**src/rtl/pkt_seq_pkg.sv**
```systemverilog
// Shared types and constants for the framed-packet SPI transmit sequencer.
package pkt_seq_pkg;

    typedef enum logic [2:0] {
        ST_IDLE = 3'd0,
        ST_CFG  = 3'd1,
        ST_LOAD = 3'd2,
        ST_GO   = 3'd3,
        ST_WAIT = 3'd4,
        ST_GAP  = 3'd5,
        ST_DONE = 3'd6
    } seq_state_e;

    localparam logic [7:0] PREAMBLE_DEF  = 8'hFF;
    localparam int         CFG_SCK_LSB   = 0;
    localparam int         CFG_SLAVE_LSB = 2;
    localparam int         CFG_MODE_LSB  = 4;
    localparam int         FRAME_BYTES   = 9;
    localparam int         CNT_W         = 4;
    localparam int         TIMER_W       = 16;

    // Packs the SPI core CONFIG byte; the two top bits are reserved as zero.
    function automatic logic [7:0] build_cfg(input logic [1:0] mode,
                                             input logic [1:0] slave,
                                             input logic [1:0] sck);
        logic [7:0] cfg;
        cfg = 8'h00;
        cfg[CFG_MODE_LSB +: 2]  = mode;
        cfg[CFG_SLAVE_LSB +: 2] = slave;
        cfg[CFG_SCK_LSB +: 2]   = sck;
        return cfg;
    endfunction

endpackage

```
**src/rtl/pkt_seq_timer.sv**
```systemverilog
// Loadable down-counter with a zero flag; time-shared by the inter-byte gap
// and the optional byte-done watchdog.
module pkt_seq_timer
    import pkt_seq_pkg::*;
(
    input  logic               clk,
    input  logic               rst_n,
    input  logic               load,
    input  logic [TIMER_W-1:0] load_val,
    input  logic               dec,
    output logic               zero
);

    logic [TIMER_W-1:0] count_r;

    // Count register: load wins over decrement, and the count saturates at zero.
    always_ff @(posedge clk or negedge rst_n) begin
        if (!rst_n) begin
            count_r <= {TIMER_W{1'b0}};
        end else if (load) begin
            count_r <= load_val;
        end else if (dec && (count_r != {TIMER_W{1'b0}})) begin
            count_r <= count_r - {{(TIMER_W-1){1'b0}}, 1'b1};
        end else begin
            count_r <= count_r;
        end
    end

    assign zero = (count_r == {TIMER_W{1'b0}});

endmodule

```
**src/rtl/pkt_tx_sequencer.sv**
```systemverilog
// Drives CONFIG/TX/CMD strobes for a 9-byte preamble+payload frame into the SPI core.
// Optional byte-done watchdog is built when PKT_SEQ_TIMEOUT_EN is defined.
module pkt_tx_sequencer
    import pkt_seq_pkg::*;
#(
    parameter logic [7:0]  PREAMBLE = PREAMBLE_DEF,
    parameter int unsigned GAP_CYC  = 16
`ifdef PKT_SEQ_TIMEOUT_EN
    ,
    parameter int unsigned TIMEOUT_CYC = 4096
`endif
) (
    input  logic        i_PCLK,
    input  logic        i_PRESETn,
    input  logic        i_start,
    input  logic [63:0] i_pkt,
    input  logic [1:0]  i_mode,
    input  logic [1:0]  i_slave,
    input  logic [1:0]  i_sck,
    input  logic        i_abort,
    input  logic        i_byte_done,
    output logic        o_cfg_wr,
    output logic [7:0]  o_cfg_data,
    output logic        o_tx_wr,
    output logic [7:0]  o_tx_data,
    output logic        o_cmd_go,
    output logic        o_busy,
    output logic        o_done,
    output logic        o_err
);

    localparam logic               GAP_EN    = (GAP_CYC != 32'd0);
    localparam logic [TIMER_W-1:0] GAP_LOAD  = GAP_EN ? TIMER_W'(GAP_CYC - 32'd1) : {TIMER_W{1'b0}};
    localparam logic [CNT_W-1:0]   LAST_BYTE = CNT_W'(FRAME_BYTES - 1);
`ifdef PKT_SEQ_TIMEOUT_EN
    localparam logic [TIMER_W-1:0] TIMEOUT_LOAD = TIMER_W'(TIMEOUT_CYC - 32'd1);
`endif

    seq_state_e         state_r, fsm_next_s, next_s;
    logic [71:0]        frame_r;
    logic [CNT_W-1:0]   byte_cnt_r;
    logic [7:0]         cfg_data_r;
    logic               accept_s, advance_s, abort_s;
    logic               timer_load_s, timer_dec_s, timer_zero_s;
    logic [TIMER_W-1:0] timer_val_s;
    logic               cfg_wr_r, tx_wr_r, cmd_go_r, busy_r, done_r;
`ifdef PKT_SEQ_TIMEOUT_EN
    logic               err_s, err_r;
`endif

    pkt_seq_timer u_timer (
        .clk      (i_PCLK),
        .rst_n    (i_PRESETn),
        .load     (timer_load_s),
        .load_val (timer_val_s),
        .dec      (timer_dec_s),
        .zero     (timer_zero_s)
    );

    assign abort_s = i_abort && (state_r != ST_IDLE);

    // Next-state and timer control; abort overrides whatever the state decided.
    always_comb begin
        fsm_next_s   = state_r;
        accept_s     = 1'b0;
        advance_s    = 1'b0;
        timer_load_s = 1'b0;
        timer_val_s  = {TIMER_W{1'b0}};
        timer_dec_s  = 1'b0;
`ifdef PKT_SEQ_TIMEOUT_EN
        err_s        = 1'b0;
`endif
        case (state_r)
            ST_IDLE: begin
                if (i_start) begin
                    fsm_next_s = ST_CFG;
                    accept_s   = 1'b1;
                end else begin
                    fsm_next_s = ST_IDLE;
                end
            end
            ST_CFG:  fsm_next_s = ST_LOAD;
            ST_LOAD: fsm_next_s = ST_GO;
            ST_GO: begin
                fsm_next_s = ST_WAIT;
`ifdef PKT_SEQ_TIMEOUT_EN
                timer_load_s = 1'b1;
                timer_val_s  = TIMEOUT_LOAD;
`endif
            end
            ST_WAIT: begin
                if (i_byte_done) begin
                    if (byte_cnt_r == LAST_BYTE) begin
                        fsm_next_s = ST_DONE;
                    end else if (GAP_EN) begin
                        advance_s    = 1'b1;
                        fsm_next_s   = ST_GAP;
                        timer_load_s = 1'b1;
                        timer_val_s  = GAP_LOAD;
                    end else begin
                        advance_s  = 1'b1;
                        fsm_next_s = ST_CFG;
                    end
                end else begin
`ifdef PKT_SEQ_TIMEOUT_EN
                    if (timer_zero_s) begin
                        fsm_next_s = ST_IDLE;
                        err_s      = 1'b1;
                    end else begin
                        timer_dec_s = 1'b1;
                    end
`else
                    fsm_next_s = ST_WAIT;
`endif
                end
            end
            ST_GAP: begin
                if (timer_zero_s) begin
                    fsm_next_s = ST_CFG;
                end else begin
                    timer_dec_s = 1'b1;
                end
            end
            ST_DONE: fsm_next_s = ST_IDLE;
            default: fsm_next_s = ST_IDLE;
        endcase
        if (abort_s) begin
            next_s = ST_IDLE;
        end else begin
            next_s = fsm_next_s;
        end
    end

    // State register.
    always_ff @(posedge i_PCLK or negedge i_PRESETn) begin
        if (!i_PRESETn) begin
            state_r <= ST_IDLE;
        end else begin
            state_r <= next_s;
        end
    end

    // Frame, byte counter and CONFIG latch; all hold while idle.
    always_ff @(posedge i_PCLK or negedge i_PRESETn) begin
        if (!i_PRESETn) begin
            frame_r    <= 72'h0;
            byte_cnt_r <= {CNT_W{1'b0}};
            cfg_data_r <= 8'h00;
        end else if (accept_s) begin
            frame_r    <= {PREAMBLE, i_pkt};
            byte_cnt_r <= {CNT_W{1'b0}};
            cfg_data_r <= build_cfg(i_mode, i_slave, i_sck);
        end else if (advance_s && !abort_s) begin
            frame_r    <= {frame_r[63:0], 8'h00};
            byte_cnt_r <= byte_cnt_r + {{(CNT_W-1){1'b0}}, 1'b1};
        end else begin
            frame_r    <= frame_r;
            byte_cnt_r <= byte_cnt_r;
            cfg_data_r <= cfg_data_r;
        end
    end

    // Strobes decoded from the next state so each lands in its own state's cycle.
    always_ff @(posedge i_PCLK or negedge i_PRESETn) begin
        if (!i_PRESETn) begin
            cfg_wr_r <= 1'b0;
            tx_wr_r  <= 1'b0;
            cmd_go_r <= 1'b0;
            busy_r   <= 1'b0;
            done_r   <= 1'b0;
        end else begin
            cfg_wr_r <= (next_s == ST_CFG);
            tx_wr_r  <= (next_s == ST_LOAD);
            cmd_go_r <= (next_s == ST_GO);
            busy_r   <= (next_s != ST_IDLE);
            done_r   <= (next_s == ST_DONE);
        end
    end

`ifdef PKT_SEQ_TIMEOUT_EN
    // Watchdog expiry pulse; suppressed when an abort arrives in the same cycle.
    always_ff @(posedge i_PCLK or negedge i_PRESETn) begin
        if (!i_PRESETn) begin
            err_r <= 1'b0;
        end else begin
            err_r <= err_s && !abort_s;
        end
    end
    assign o_err = err_r;
`else
    assign o_err = 1'b0;
`endif

    assign o_cfg_wr   = cfg_wr_r;
    assign o_cfg_data = cfg_data_r;
    assign o_tx_wr    = tx_wr_r;
    assign o_tx_data  = frame_r[71:64];
    assign o_cmd_go   = cmd_go_r;
    assign o_busy     = busy_r;
    assign o_done     = done_r;

endmodule

```
**config.mk**
```make
export PLATFORM = ihp-sg13g2
export DESIGN_NAME = pkt_tx_sequencer
export DESIGN_NICKNAME = d
export VERILOG_FILES = /design/src/rtl/pkt_seq_pkg.sv /design/src/rtl/pkt_seq_timer.sv /design/src/rtl/pkt_tx_sequencer.sv
export SDC_FILE = /design/constraint.sdc
export NUM_CORES = 1
export LEC_CHECK = 0
export BUFFER_PORTS_ARGS = -buffer_cell sg13g2_buf_2
export CORE_MARGIN = 25
export CORE_UTILIZATION = 50
export DETAILED_ROUTE_END_ITERATION = 10
export GPL_TIMING_DRIVEN = 0
export PLACE_DENSITY = 0.76
export SYNTH_ARGS = -nofsm -noshare
export SYNTH_HDL_FRONTEND = slang
export SYNTH_SLANG_ARGS = --single-unit
export TNS_END_PERCENT = 50
```
**constraint.sdc**
```tcl
create_clock -name i_PCLK -period 1.1 [get_ports i_PCLK]
set_input_delay 0.055 -clock i_PCLK [delete_from_list [all_inputs] [get_ports i_PCLK]]
set_output_delay 0.055 -clock i_PCLK [all_outputs]
set_load 0.02 [all_outputs]
```
==> summary.txt <==
Status
  – Status: complete, but fails checks
  – Failing checks: fanout limit, setup timing

Place
  – Placed Instance Area: roughly 11,000 sq um
  – DP HPWL: roughly 15 mm
  – Buffers on Ports: between 90 and 100
  – Final Wtd Congestion: between 0.5 and 0.6

Final layout
  – Final Util: 69.42%
  – Commonest non-fill, non-tap cell in the layout: buf_2
  – Most frequent cells in the layout: buf_2, dfrbpq_1, mux2_1
  – Final instance area: roughly 14,000 sq um
  – Final #Nets: a little over 700
  – Syn-to-layout area delta: 36.47%
  – Share of layout cells above drive strength 1: 38.94%
  – Antenna cells: 0

Drt
  – Post-route DRC violation count: 0
  – First-pass DRT Iterations: 4
  – Post-Route WL: about 21 mm
  – Final ANT Viol Nets: 0
  – Vias per std cell: 6.173
  – Drt wl/cell: 31.89 um
  – 1st-iter DRT viols: between 200 and 300
  – Vias: 4,074

Synthesis
  – Netlist Area Pre-Place: 10,040 sq um
  – Yosys top cell area share: 51.73%
  – Register bit count reported by yosys: 106
  – Syn avg cell area: around 23 sq um
  – Post-synthesis xor/xnor area fraction: less than 1%
  – Synth area leader: dfrbpq_1
  – Main combinational cell family by area after synthesis: multiplexers
  – Synth cell types: 37
  – Area contributors post-synth: dfrbpq_1, mux2_1, mux2_2
  – Simple-gate portion of the synthesized area: under 10%
  – Compound-gate portion of the synthesized area: approximately 5.3%
  – Seq/Total Area, Yosys: between 50% and 60%
  – Yosys warning total: 1
  – Mux cell area share after synthesis: about 25%
  – Mapped Cells: about 430
  – Synth Flop Type: dfrbpq_1

STA
  – Clock Skew: 0.009752 ns
  – Fmax: a little under 800 MHz
  – Relative slew slack: about nine tenths
  – Worst setup margin: -0.1687 ns
  – Worst Max-Slew Pin Slew: about 0.27 ns
  – Final Hold Vio Count: 0
  – Final setup viols: a little over 90
  – Worst hold margin: between 0.04 and 0.05 ns
  – Unrepaired setup endpoints after global routing: yes
  – Minimum clock period: approximately 1.3 ns
  – Period utilization: 115.3%
  – Max-fanout violation count: 1
  – Max-slew violation count: 0

Power
  – PD cells: 1398 nW/um^2
  – VDD IR-drop max: approximately 18,000 uV
  – Power Total: 19.16 mW
  – Leakage: between 500 and 600 nW

Clock tree
  – Clk sinks: about 110
  – H-tree levels: 4
  – Clock transition at the registers of the reported paths: 0.03 ns
  – TritonCTS clock tree: built
  – CTS max path bufs: 2
  – Clock root cell: buf_8
  – Clock latency on the worst-skew pair: 0.30 ns
  – Cts bufs inserted: 17

Hold path
  – Worst hold path type: in -> reg
  – WHS Path Cells: 3
  – Hold_sp: i_pkt[46]
  – Hold Path Sink: frame_r[46]

Global route
  – Global-route usage over all layers: 7.394%
  – Largest net degree at the start of global routing: 17
  – Metal3 Usage GRT: about 11%
  – Metal4 global-route usage: 0%
  – Grt ovf: 0
  – Metal2 usage: around a fifth
  – Busiest layer in global routing: Metal2
  – Number of global-route vias before repair: about 4,200
  – First-pass GRT wire length: roughly 30 mm
  – Antenna violations before repair: 0

Floorplan
  – Core Area: slightly below 20,000 sq um
  – Die Span X: between 150 and 200 um
  – Die area: about 37,000 sq um
  – I/O pin cnt: 97
  – # rows: 37
  – Starting Density: 50.86%
  – Tap cells: 0
  – Die Height: 191.7 um

Critical path
  – FF-to-FF End: u_timer.count_r[11]
  – Max FO, Critical Path: 7
  – Worst reg2reg startpoint: state_r[0]
  – Crit Path Class: reg -> reg
  – Arr. time, crit path: 1.44 ns
  – Worst r2r path cells: 9
  – R2R Setup Slk: -0.17 ns
  – CP Capture Type: flop
  – CP startpoint kind: flop
  – Critical Path RT: between 1 and 1.5 ns

Flow run
  – Max Cap Viol: 0
## sequential cells by signal, summed over array words and instances (netlist names), 3 cells and up
signal           count
byte_cnt_r           4
frame_r             72
o_cfg_data           6
state_r              3
u_timer.count_r     16
## through the flow
| step | setup WS (ns) | std cells | setup TNS, ns |
|---|---|---|---|
| finish | -0.1687 | 660 | -9.905 |
| global route | -0.2188 | 660 | -13.90 |
| CTS | -0.1727 | 631 | -9.484 |
| detailed placement | -1.078 | 563 | -63.92 |
| global placement | -0.5133 | 525 | -58.55 |
| floorplan | -0.007674 | 433 | -0.4625 |
## how the worst max path moves through the flow
stage | from | to | slack, ns | depth (start not counted)
after floorplan | state_r[1] | frame_r[14] | -0.008 | 8
after global placement | i_PRESETn | o_done | -0.51 | 1
after detailed placement | byte_cnt_r[0] | frame_r[70] | -1.08 | 10
after CTS | state_r[0] | frame_r[21] | -0.17 | 9
after global routing | state_r[0] | u_timer.count_r[9] | -0.22 | 6
final | state_r[0] | u_timer.count_r[11] | -0.17 | 9
## layer usage
metal,wire length (um),vias to the layer above
Metal5,5,-
Metal4,685,3
Metal3,8706,116
Metal2,11650,1882
Metal1,-,2073
## power breakdown
part / internal [mW] / total, mW / switching (mW)
Sequential: 7.68 / 8.35 / 0.662
Clock: 2.28 / 3.45 / 1.18
Combinational: 4.89 / 7.36 / 2.47
Total: 14.9 / 19.2 / 4.31
## synth_stat cells (all sizes together) (5+ instances only)
master,number
mux2,131
dfrbpq,106
buf,42
o21ai,17
a21oi,16
nand2b,14
nor2,12
a21o,11
and2,11
nor3,10
nor4,10
inv,7
or2,7
or4,6
nand3,5
## critical path, cell delays in order, from the launching register on
cell,delay [ns]
dfrbpq_2,0.20
buf_8,0.08
nand3b_1,0.09
buf_2,0.11
buf_8,0.08
or4_1,0.22
buf_8,0.09
buf_1,0.07
o21ai_1,0.11
a21oi_1,0.08
## what timing repair did
action                     CTS  global route
setup buffers               25            31
gates resized for setup     88            39
pin swaps                   18            28
setup endpoints to repair  101           102
hold buffers                16             0
hold endpoints to repair    17             0
## final cells by class
| class | count | area [sq um] |
|---|---|---|
| timing repair buffer | 202 | 2680 |
| fill | 812 | 6037 |
| buffer | 36 | 836.4 |
| multi-input combinational | 275 | 4073 |
| tie | 3 | 21.77 |
| inverter | 7 | 38.10 |
| sequential | 106 | 5211 |
| clock buffer | 25 | 807.4 |
| clock inverter | 6 | 32.66 |
## logic make-up (layout without fill, tap and decap cells)
| logic type | after synthesis | count (layout) |
|---|---|---|
| and+or+nand+nor | 91 | 91 |
| muxes | 131 | 131 |
| xor gates and xnor gates | 2 | 2 |
| buffers and inverters | 49 | 276 |
| other | 1 | 3 |
| DFF | 106 | 106 |
| AOI/OAI and AO/OA | 51 | 51 |
Note: power is estimated with default switching activity, not from simulation.
